<file path="src/rtl/hhmmss_keeper.sv">
// Time-of-day keeper: 1 Hz prescaler, binary hr/min/sec with set-mode button editing, enb advance strobe.
// Optional per-bit button debounce when HHMMSS_DEBOUNCE_EN is defined (adds the DEB_CYCLES parameter).
module hhmmss_keeper #(
    parameter int CLK_DIV    = 100_000_000
`ifdef HHMMSS_DEBOUNCE_EN
    ,
    parameter int DEB_CYCLES = 1_000_000
`endif
) (
    input  logic       clk,
    input  logic       rst,
    input  logic       sw1,
    input  logic [3:0] btn,
    output logic [5:0] hr,
    output logic [5:0] min,
    output logic [5:0] sec,
    output logic       enb
);

    localparam logic [31:0] PRE_LAST = 32'(CLK_DIV - 1);
    localparam logic [31:0] PRE_ENB  = 32'(CLK_DIV - 2);

    logic [31:0] r_pre;
    logic [3:0]  r_btn_q;
    logic [3:0]  w_btn;
    logic [3:0]  w_edge;

`ifdef HHMMSS_DEBOUNCE_EN
    localparam int DEB_W = $clog2(DEB_CYCLES + 1);

    for (genvar g = 0; g < 4; g++) begin : g_deb
        logic [DEB_W-1:0] r_cnt;
        logic             r_flt;

        // The filtered level flips only after DEB_CYCLES consecutive disagreeing samples.
        always_ff @(posedge clk or posedge rst) begin
            if (rst) begin
                r_cnt <= '0;
                r_flt <= 1'b0;
            end else if (btn[g] == r_flt) begin
                r_cnt <= '0;
            end else if (r_cnt == DEB_W'(DEB_CYCLES - 1)) begin
                r_cnt <= '0;
                r_flt <= btn[g];
            end else begin
                r_cnt <= r_cnt + 1'b1;
            end
        end

        assign w_btn[g] = r_flt;
    end
`else
    assign w_btn = btn;
`endif

    assign w_edge = w_btn & ~r_btn_q;

    always_ff @(posedge clk or posedge rst) begin
        if (rst) begin
            r_pre   <= '0;
            r_btn_q <= '0;
            enb     <= 1'b0;
            hr      <= '0;
            min     <= '0;
            sec     <= '0;
        end else begin
            r_btn_q <= w_btn;
            if (sw1 || r_pre == PRE_LAST)
                r_pre <= '0;
            else
                r_pre <= r_pre + 32'd1;
            // Registered one cycle early so enb lines up with pre == CLK_DIV-1.
            enb <= !sw1 && (r_pre == PRE_ENB);

            if (enb) begin
                if (sec == 6'd59) begin
                    sec <= '0;
                    if (min == 6'd59) begin
                        min <= '0;
                        hr  <= (hr == 6'd23) ? 6'd0 : hr + 6'd1;
                    end else begin
                        min <= min + 6'd1;
                    end
                end else begin
                    sec <= sec + 6'd1;
                end
            end else if (sw1) begin
                if (w_edge[0] && !w_edge[3])
                    min <= (min == 6'd59) ? 6'd0 : min + 6'd1;
                else if (w_edge[3] && !w_edge[0])
                    min <= (min == 6'd0) ? 6'd59 : min - 6'd1;
                if (w_edge[1])
                    hr <= (hr == 6'd23) ? 6'd0 : hr + 6'd1;
                if (w_edge[2])
                    sec <= '0;
            end
        end
    end

endmodule

</file>
<file path="config.mk">
export PLATFORM = ihp-sg13g2
export DESIGN_NAME = hhmmss_keeper
export DESIGN_NICKNAME = d
export VERILOG_FILES = /design/src/rtl/hhmmss_keeper.sv
export SDC_FILE = /design/constraint.sdc
export NUM_CORES = 1
export LEC_CHECK = 0
export BUFFER_PORTS_ARGS = -buffer_cell sg13g2_buf_2
export CORE_UTILIZATION = 54
export CTS_BUF_LIST = sg13g2_buf_2 sg13g2_buf_4 sg13g2_buf_8
export CTS_CLUSTER_DIAMETER = 150
export CTS_CLUSTER_SIZE = 7
export DETAILED_ROUTE_END_ITERATION = 7
export PLACE_DENSITY = 0.79
export RECOVER_POWER = 25
export SYNTH_ARGS = -nofsm -noshare
export SYNTH_HDL_FRONTEND = slang
export SYNTH_SLANG_ARGS = --single-unit
</file>
<file path="constraint.sdc">
create_clock -name clk -period 1.2 [get_ports clk]
set_input_delay 0 -clock clk [delete_from_list [all_inputs] [get_ports clk]]
set_output_delay 0 -clock clk [all_outputs]
set_load 0.05 [all_outputs]
</file>
# Yosys cells after proc, flatten, opt, wreduce, memory -nomap -nowiden
# Index checks and enable logic that the tools add are counted.
[word_totals]
regBits = 55
output_inout_bits = 19
wordCells = 53
[classes]
addsub = 5
eq_ne = 7
n_mux = 18
bitwise_logic = 2
reduce_logical = 15
[op_table]
columns = ["cell", "n"]
rows = [
  ["6-bit two-way mux", 17],
  ["32-bit by 27-bit equality test with 1-bit output, second input constant", 2],
  ["32-bit by 1-bit adder with 32-bit output, second input constant", 1],
  ["32-bit two-way mux", 1],
  ["6-bit by 1-bit adder with 6-bit output, second input constant", 3],
  ["6-bit equality test, second input constant", 2],
  ["6-bit by 5-bit equality test with 1-bit output, second input constant", 1],
  ["6-bit logical NOT", 1],
  ["2-bit nonzero test", 3],
  ["6-bit by 1-bit subtractor with 6-bit output, second input constant", 1],
  ["4-bit AND", 1],
  ["2-bit by 1-bit inequality test with 1-bit output, second input constant", 2],
  ["4-bit NOT", 1],
  ["4-bit AND reduction", 1],
  ["1-bit logical AND", 3],
  ["1-bit logical NOT", 3],
  ["3-bit AND reduction", 1],
  ["3-bit nonzero test", 1],
  ["2-bit AND reduction", 1],
  ["1-bit logical OR", 1],
]

# Longest topological paths before layout
# Gate-level depths: netlist of run 1.
[logic_depth]
word_depth = 8
depth_mapped = 8
ltp_nobuf = 6

# Worst setup path after synthesis of run 1
# Ideal clock, no wire load.
[synth_timing]
kind = "register to register"
start = "register min[4]"
end = "register hr[5]"
setup_ns = 0.130
arrival_time_ns = 1.314
slack_ns = -0.244
stages_incl_launch_ff = 8
path_buffers = 1
path_cell_list = "dfrbpq_1 -> buf_2 -> nand4_1 -> nor3_1 -> a22oi_1 -> nor2_1 -> nand3_1 -> xnor2_1"
[synth_via]
elab_chain_len = 3
[synth_rtl]
columns = ["element", "line_no", "rtl"]
rows = [
  ["start: declaration", "15", "output logic [5:0] min,"],
  ["start signal: assignment", "82", "min <= min + 6'd1;"],
  ["start signal: assignment", "89", "min <= (min == 6'd59) ? 6'd0 : min + 6'd1;"],
  ["start signal: assignment", "91", "min <= (min == 6'd0) ? 6'd59 : min - 6'd1;"],
  ["6-bit equality test", "78", "if (min == 6'd59) begin"],
  ["2-bit by 1-bit inequality test with 1-bit output (no line)", "--", ""],
  ["4-bit AND reduction (no line)", "--", ""],
  ["end signal: assignment", "80", "hr <= (hr == 6'd23) ? 6'd0 : hr + 6'd1;"],
  ["end signal: assignment", "93", "hr <= (hr == 6'd23) ? 6'd0 : hr + 6'd1;"],
  ["end: declaration", "14", "output logic [5:0] hr,"],
]
# No other way between the ends.
# A chain may end at the register's enable or synchronous reset.

# Worst setup path after layout of run 1
[layout_timing]
start = "register min[3]"
end = "register hr[4]"
# The elaborated chain is that of the path after synthesis.

==> results.cfg, run 1 <==
[status]
outcome = finished with violations
violations = negative setup slack

[floorplanning]
io_pins = 26
die_h_um = 132
dieArea_sq_mm = 0.0174
coreArea_sq_mm = 0.00912
n_tap_cell = 0
num_rows = 25
die_w_um = 132
initial_core_util = 0.556

[placement]
place_hpwl_um = 6300
io_buffers = 25
gp_congestion = 0.443

[sta]
drv_fanout = 0
skew_ps = 6.83
relSlewSlack = 0.899
grt_setup_unrepaired = yes
tightest_slew_ps = 253
fmax_mhz = 768
finalSetupViolations = 7
min_period_over_period = 1.09
layout_min_cycle_time_ps = 1300
fin_ws_ps = -103
drv_slew = 0
finalHoldViolCount = 0

[detailed_routing]
ant_nets = 0
drt_iter0_drc = 187
routed-wl-metal3_um = 3500
metal2Wirelength_um = 4850
drt-vias-per-instance = 5.85
wire_per_inst_um = 21.0
wl_metal4_um = 512
num_vias = 2467
dr.pass1.iters = 4
drt-total-wl_um = 8860
drc = 0

[setup_path]
critPathMaxStageDelay_ps = 220
required_ps = 1320
crit_path_top_delay_cell = dfrbpq_2
cp_data_arrival_time_ps = 1420
cp_cell_sequence = nand4_1 -> buf_2 -> nor3_2 -> a22oi_1 -> buf_2 -> buf_8 -> nor4_2 -> a21o_1
cp_common_cell = buf_2
cp-end-kind = flip-flop
crit_type = flip-flop to flip-flop
critPathLaunchType = flip-flop
cp_max_fo = 5

[cts]
cts.htree.levels = 3
clockBufferDepth = 2
clk_pin_slew_ps = 50
cts_tree = built
clock-root-buffer = buf_4
clk_latency_ps = 240
cts_sinks = 55
numCtsBuffers = 9

[pwr]
p_leak_nw = 211
peakVddDrop_mv = 11.5
power.density_mw_per_mm2 = 710
total_power_mw = 4.50

[synthesis]
synth.most_common_cell = dfrbpq_1
postSynthCellCount = 295
synth_top_cell_area_share = 0.532
synth_top_area_cell = dfrbpq_1
postSynthAreaPerCell_sq_um = 17.2
synth_seq_cells = 55
synth.yosys.seq_area_share = 0.532
yosysWarnings = 1
synthTopCellsByArea = dfrbpq_1 53%, nor2_1 5.7%, xnor2_1 5.7%
synth_flop_cell = dfrbpq_1
syn_nets = 302
synth_common_cells = 55 x dfrbpq_1, 40 x nor2_1, 20 x nand3_1, 20 x xnor2_1, 19 x xor2_1
netlist_area_sq_mm = 0.00507
ys_types = 31

[global_route]
antenna_found_initial = 0
gr-usage-all-layers = 0.0680
grt_pass1_vias = 2315
grt_start_max_net_pins = 9
grt_pass1_wl_um = 13500
grt_overflow = 0

[final_layout]
drive_above_1_share = 0.201
diodes = 0
syn_to_final_growth_pct = 25.0
final_util = 0.695
nets = 424

[run]
drv_cap = 0

[hold_path]
hp-class = primary input to asynchronous set/reset pin
==> cells by family (layout without fill, tap and decap cells) <==
logic type / Yosys count / in the layout / synth area share
compound gates: 36 / 36 / 0.0708
flops: 55 / 55 / 0.532
mux: 2 / 2 / 0.00716
xor+xnor: 39 / 39 / 0.112
buf+inv: 29 / 156 / 0.0383
simple gates: 134 / 134 / 0.241
==> what timing repair did <==
| action | CTS | global route |
|---|---|---|
| endpoints found under the hold margin | 5 | 0 |
| endpoints found under the setup margin | 20 | 33 |
| gates resized for setup | 5 | 21 |
| pin swaps | 8 | 16 |
| gates cloned | 0 | 0 |
| hold buffers | 5 | 0 |
| setup buffers | 11 | 17 |
==> worst paths after layout <==
| check | startpoint | endpoint | slack (ps) | depth (start not counted) |
|---|---|---|---|---|
| setup / recovery | min[3] | hr[4] | -100 | 8 |
| hold / removal | rst | hr[5] | 80 | 2 |
| setup reg to reg | min[3] | hr[4] | -100 | 8 |
| hold reg to reg | hr[5] | hr[5] | 300 | 1 |
| max in group asynchronous | rst | r_btn_q[2] | 690 | 4 |
| min in group clk | btn[0] | r_btn_q[0] | 230 | 2 |
==> cells in the final DEF, fill, tap and decap left out, types with 2 or more instances in the layout <==
cell	n
nand2b_1	7
and2_1	8
mux2_1	2
nor3_1	5
nand2_1	11
nand3_1	20
buf_1	83
buf_8	3
and4_1	4
a21o_1	3
dfrbpq_1	38
dlygate4sd3_1	5
nor2_1	37
a21oi_1	9
nor3_2	4
inv_1	17
or2_1	3
nor2b_1	5
nand4_1	10
nor4_2	4
nor4_1	4
dfrbpq_2	17
and3_1	2
nor2_2	4
buf_2	36
buf_4	12
o21ai_1	14
xnor2_1	20
a22oi_1	7
xor2_1	19
==> per-stage QoR <==
stage	setup WS [ps]	cells	hold slack (ps)	instance area, sq um	TNS (ps)
floorplan	-103	295	32.2	5150	-491
global placement	0.215	374	97.1	5740	0
detailed placement	-29.2	374	99.7	5740	-115
CTS	-16.9	406	72.0	6100	-29.7
global route	-173	422	65.4	6340	-2240
finish	-103	422	77.6	6340	-420
==> critical path: cells and delay by family (launching register included) <==
kind	cells	cell delay, ps
buf+inv	3	320
flops	1	220
compound gates	2	270
simple gates	3	380
==> registers in the layout, indices dropped and copies added, names as in the netlist <==
name and flops:
r_pre 32, hr 6, min 6, sec 6, r_btn_q 4, enb 1
==> report_power, final <==
| part | internal (mW) | switching (mW) |
|---|---|---|
| Combinational | 0.315 | 0.584 |
| Clock | 0.374 | 0.389 |
| Sequential | 2.71 | 0.130 |
| Total | 3.40 | 1.10 |
==> layout make-up <==
class                   instances  area (sq um)
fillers                       419          2780
clock buffers                  15           185
multi-input cells             211          2260
inverters                      16          87.1
flip-flops and latches         55          2730
clock inverters                 1          5.44
repair buffers                124          1070
==> metal layers <==
metal | share of wire | global-route usage | vias up
Metal2 | 0.55 | 0.187 | 1078
Metal3 | 0.39 | 0.0953 | 87
Metal5 | 0.00056 | 0 | -
Metal4 | 0.058 | 0.00217 | 2
Metal1 | - | - | 1300
Note: power is estimated with default switching activity, not from simulation.
==> inputs of run 2 (changes only) <==
--- a/config.mk
+++ b/config.mk
@@ -6,7 +6,9 @@
 export NUM_CORES = 1
 export LEC_CHECK = 0
 export BUFFER_PORTS_ARGS = -buffer_cell sg13g2_buf_2
-export CORE_UTILIZATION = 54
+export CELL_PAD_IN_SITES_DETAIL_PLACEMENT = 0
+export CELL_PAD_IN_SITES_GLOBAL_PLACEMENT = 1
+export CORE_UTILIZATION = 44
 export CTS_BUF_LIST = sg13g2_buf_2 sg13g2_buf_4 sg13g2_buf_8
 export CTS_CLUSTER_DIAMETER = 150
 export CTS_CLUSTER_SIZE = 7
==> run 2 against run 1 <==
Compared with the run above:
- the run still ends with negative setup slack unresolved
- largest power group unchanged
- cell count is 2.4% lower
- first-iteration DRC count is 41% lower
- clock skew is 0.59 ps higher
- clock-buffer cell count stayed put
- core utilization is 15 points lower
- register-to-register slack better by 80 ps
- sequential power hardly changed
- worst hold slack better by 5.8 ps
- design area is 2.2% lower
- via count is 5.6% lower
- combinational power is 6.7% lower
- flip-flop and latch count stayed put
==> results.cfg, run 2 (synthesis gave the netlist of run 1 again) <==
[global_route]
grt_overflow = 0
grt_pass1_vias = 2431
gr-usage-all-layers = 0.0600
grt_pass1_wl_um = 14000
grt_start_max_net_pins = 9
antenna_found_initial = 0

[setup_path]
crit_type = flip-flop to flip-flop
critPathLaunchType = flip-flop
crit_end = r_pre[31]
required_ps = 1320
rr_endpoint = r_pre[31]
worstSetupStartpoint = r_pre[3]
cp_max_fo = 3
cp-end-kind = flip-flop
r2r_cells = 8
reg2reg_slack_ps = -20
worstReg2RegStart = r_pre[3]
cp_data_arrival_time_ps = 1340

[floorplanning]
die_w_um = 142
dieArea_sq_mm = 0.0203
n_tap_cell = 0
io_pins = 26
num_rows = 28
coreArea_sq_mm = 0.0113
initial_core_util = 0.447
die_h_um = 142

[final_layout]
syn_to_final_growth_pct = 22.3
final_common_cell = buf_1
multi_input_area_sq_mm = 0.00224
diodes = 0
layout_common_cells = 69 x buf_1, 43 x buf_2, 42 x dfrbpq_1
largest_reg_flops = 32
fill_cells = 628
instances_no_fill = 412
nets = 414
drive_above_1_share = 0.199
regArea_sq_mm = 0.00272
top_register = r_pre

[cts]
clock-root-buffer = buf_4
clockBufferDepth = 2
clk_latency_ps = 240
clk_pin_slew_ps = 50
cts.htree.levels = 3
cts_tree = built
numCtsBuffers = 9
cts_sinks = 55

[run]
drv_cap = 0

[detailed_routing]
wire_per_inst_um = 20.3
drt-total-wl_um = 8380
metal2Wirelength_um = 4580
ant_nets = 0
routed-wl-metal3_um = 3570
wl_metal4_um = 232
drt_iter0_drc = 111
dr.pass1.iters = 4
num_vias = 2328
drc = 0
drt-vias-per-instance = 5.65

[sta]
min_period_over_period = 1.02
layout_min_cycle_time_ps = 1220
whs_ps = 83.4
tightest_slew_ps = 268
relSlewSlack = 0.893
fmax_mhz = 820
finalHoldViolCount = 0
grt_setup_unrepaired = yes
drv_fanout = 0
drv_slew = 0
finalSetupViolations = 6
skew_ps = 7.42
fin_ws_ps = -20.2
finalSetupTns_ps = -52.8

[pwr]
power.density_mw_per_mm2 = 714
peakVddDrop_mv = 7.35
p_leak_nw = 350

[placement]
dp_cells = 376
io_buffers = 25
place_hpwl_um = 6220
pre_cts_ws_ps = -6.94
gp_congestion = 0.436

[status]
violations = negative setup slack
outcome = finished with violations

[hold_path]
hp-class = primary input to asynchronous set/reset pin
run 2: cell types whose count changed in the layout (fill, tap and decap cells not counted), sizes merged:
cell	change
buf	-10
run 2: per-layer routing:
| metal | up-vias | GRT usage | share of wire |
|---|---|---|---|
| Metal1 | 1278 | - | - |
| Metal2 | 1004 | 0.157 | 0.55 |
| Metal3 | 46 | 0.0908 | 0.43 |
| Metal4 | 0 | 0.000231 | 0.028 |
| Metal5 | - | 0 | 0 |
run 2: worst max-delay path, cell delays in order (launching register included):
cell	delay, ps
dfrbpq_1	190
and4_2	190
nand3_1	130
buf_2	110
nor4_2	110
buf_2	120
nand3_1	100
xor2_1	110
nor2_1	50
run 2: worst min path at each step:
stage	startpoint	to	slack, ps	depth (start not counted)
final	rst	r_pre[21]	80	2
after global routing	rst	hr[5]	80	2
after CTS	rst	hr[5]	80	2
after detailed placement	btn[0]	r_btn_q[0]	100	1
after global placement	btn[1]	r_btn_q[1]	100	1
after floorplan	btn[0]	r_btn_q[0]	30	0
run 2: stage by stage:
step / power, mW / utilization / instance area, sq um
after floorplan: 3.46 / - / 5150
after global routing: 4.60 / 0.547 / 6200
after detailed placement: 3.66 / 0.507 / 5740
final: 4.43 / 0.547 / 6200
after global placement: 3.64 / 0.507 / 5740
after CTS: 4.43 / 0.535 / 6070
run 2: cell type report:
cell class | instances | area share
sequential | 55 | 0.439
multi-input combinational | 211 | 0.362
timing repair buffer | 114 | 0.155
clock buffer | 15 | 0.0299
inverter | 16 | 0.0141
clock inverter | 1 | 0.000878
run 2: report_power, final:
part	switching (mW)	internal [mW]
logic	0.556	0.283
registers	0.105	2.70
clock network	0.405	0.374
total	1.07	3.36
run 2: what timing repair did:
| action | CTS | global route |
|---|---|---|
| pin swaps | 7 | 14 |
| hold endpoints to repair | 5 | 0 |
| gates resized for setup | 5 | 13 |
| setup endpoints to repair | 11 | 31 |
| hold buffers | 5 | 0 |
| setup buffers | 4 | 11 |
==> inputs of run 3 (changes only) <==
--- a/config.mk
+++ b/config.mk
@@ -8,6 +8,7 @@
 export BUFFER_PORTS_ARGS = -buffer_cell sg13g2_buf_2
 export CELL_PAD_IN_SITES_DETAIL_PLACEMENT = 0
 export CELL_PAD_IN_SITES_GLOBAL_PLACEMENT = 1
+export CORE_ASPECT_RATIO = 1.2
 export CORE_UTILIZATION = 44
 export CTS_BUF_LIST = sg13g2_buf_2 sg13g2_buf_4 sg13g2_buf_8
 export CTS_CLUSTER_DIAMETER = 150
@@ -15,6 +16,7 @@
 export DETAILED_ROUTE_END_ITERATION = 7
 export PLACE_DENSITY = 0.79
 export RECOVER_POWER = 25
+export SKIP_LAST_GASP = 1
 export SYNTH_ARGS = -nofsm -noshare
 export SYNTH_HDL_FRONTEND = slang
 export SYNTH_SLANG_ARGS = --single-unit
==> run 3 against run 2 <==
Compared with the run above:
- the run still ends with negative setup slack unresolved
- sequential share of layout area rose by 0.35 points
- clock power decreased by 1%
- non-clock buffer count shrank 7
- core utilization grew 0.94 points
- largest power group unchanged
- critical path depth unchanged
- register-to-register slack gained 20 ps
- via count fell by 0.39%
- largest cell class unchanged
- worst hold slack better by 5.2 ps
- fmax up 1.3%
==> results.cfg, run 3 (synthesis gave the netlist of run 1 again) <==
[final_layout]
syn_to_final_growth_pct = 21.3
drive_above_1_share = 0.198
diodes = 0
layout_common_cells = 66 x buf_1, 42 x dfrbpq_1, 41 x buf_2
design_area_sq_mm = 0.00615
nets = 407
top_register = r_pre
fill_cells = 631
largest_reg_flops = 32
final_util = 0.556
instances_no_fill = 405
final_common_cell = buf_1

[sta]
layout_min_cycle_time_ps = 1200
fin_ws_ps = -4.52
drv_fanout = 0
min_period_over_period = 1.00
grt_setup_unrepaired = yes
tightest_slew_ps = 244
skew_ps = 4.60
drv_slew = 0
relSlewSlack = 0.903
finalHoldViolCount = 0
fmax_mhz = 830
finalSetupViolations = 1

[status]
outcome = finished with violations
violations = negative setup slack

[global_route]
antenna_found_initial = 0
grt_start_max_net_pins = 9
gr-usage-all-layers = 0.0597
grt_pass1_wl_um = 14100
grt_pass1_vias = 2390
grt_overflow = 0

[cts]
clk_latency_ps = 230
clk_pin_slew_ps = 50
cts_tree = built
cts_sinks = 55
clock-root-buffer = buf_4
clockBufferDepth = 2
cts.htree.levels = 3
numCtsBuffers = 9

[setup_path]
reg2reg_slack_ps = -5
r2r_cells = 8
cp_data_arrival_time_ps = 1320
rr_endpoint = r_pre[31]
cp_max_fo = 3
crit_type = flip-flop to flip-flop
required_ps = 1320
cp-end-kind = flip-flop
critPathLaunchType = flip-flop
worstReg2RegStart = r_pre[2]
worstSetupStartpoint = r_pre[2]

[detailed_routing]
drt_iter0_drc = 121
dr.pass1.iters = 4
num_vias = 2319
routed-wl-metal3_um = 3350
wl_metal4_um = 148
drt-vias-per-instance = 5.73
ant_nets = 0
drc = 0
wire_per_inst_um = 20.4
drt-total-wl_um = 8260
metal2Wirelength_um = 4750

[pwr]
power.density_mw_per_mm2 = 716
p_leak_nw = 331
peakVddDrop_mv = 4.42

[floorplanning]
num_rows = 30
die_h_um = 153
die_w_um = 133
coreArea_sq_mm = 0.0110
io_pins = 26
initial_core_util = 0.459
dieArea_sq_mm = 0.0203
n_tap_cell = 0

[placement]
place_area_sq_mm = 0.00578
place_hpwl_um = 6230
io_buffers = 25
gp_congestion = 0.436
dp_cells = 377

[run]
drv_cap = 0

[hold_path]
hp-class = primary input to asynchronous set/reset pin
run 3: changes by cell type in the layout (fill, tap and decap cells not counted), sizes merged:
cell / before / now
dlygate4sd3: 5 / 4
buf: 124 / 118
run 3: worst max-delay path, stage by stage, from the launching register on:
cell	delay, ps
dfrbpq_2	190
and4_2	190
nand3_1	120
buf_1	110
nor4_2	120
buf_2	110
nand3_1	90
xor2_1	110
nor2_1	50
run 3: final cells by class:
| cell class | count | area (sq um) | area share |
|---|---|---|---|
| flip-flops and latches | 55 | 2720 | 0.442 |
| multi-input cells | 211 | 2250 | 0.366 |
| repair buffers | 107 | 900 | 0.146 |
| clock buffers | 15 | 185 | 0.0301 |
| inverters | 16 | 87.1 | 0.0142 |
| clock inverters | 1 | 5.44 | 0.000885 |
run 3: timing repair:
| action | 4_1_cts | 5_1_grt |
|---|---|---|
| pin swaps | 8 | 8 |
| hold endpoints to repair | 4 | 0 |
| endpoints found under the setup margin | 21 | 33 |
| resized for setup | 9 | 10 |
| hold buffers | 4 | 0 |
| setup buffers | 5 | 3 |
run 3: where the power goes:
group	internal, mW	total (mW)	switching (mW)
Combinational	0.278	0.829	0.551
Sequential	2.70	2.80	0.100
Clock	0.374	0.770	0.395
Total	3.35	4.40	1.05
run 3: metrics by stage:
stage / TNS [ps] / hold WS, ps / power, mW / worst slack, ps
finish: -4.52 / 88.6 / 4.40 / -4.52
detailed placement: -66.4 / 99.0 / 3.66 / -24.2
floorplan: -491 / 32.2 / 3.46 / -103
CTS: -216 / 95.6 / 4.44 / -36.3
global route: -1810 / 87.1 / 4.59 / -115
global placement: -26.9 / 97.0 / 3.66 / -26.9
run 3: worst max-delay path by stage:
stage | endpoint | slack, ps | cells past startpoint
after floorplan | r_pre[24] | -100 | 7
after global placement | r_pre[31] | -30 | 7
after detailed placement | r_pre[21] | -20 | 8
after CTS | r_pre[25] | -40 | 7
after global routing | r_pre[31] | -110 | 8
final | r_pre[31] | -5 | 8
run 3: routing by layer:
metal,track usage,part of all wire,vias up
Metal1,-,-,1266
Metal2,0.159,0.58,1015
Metal3,0.0875,0.41,38
Metal4,0,0.018,0
Metal5,0,0,-
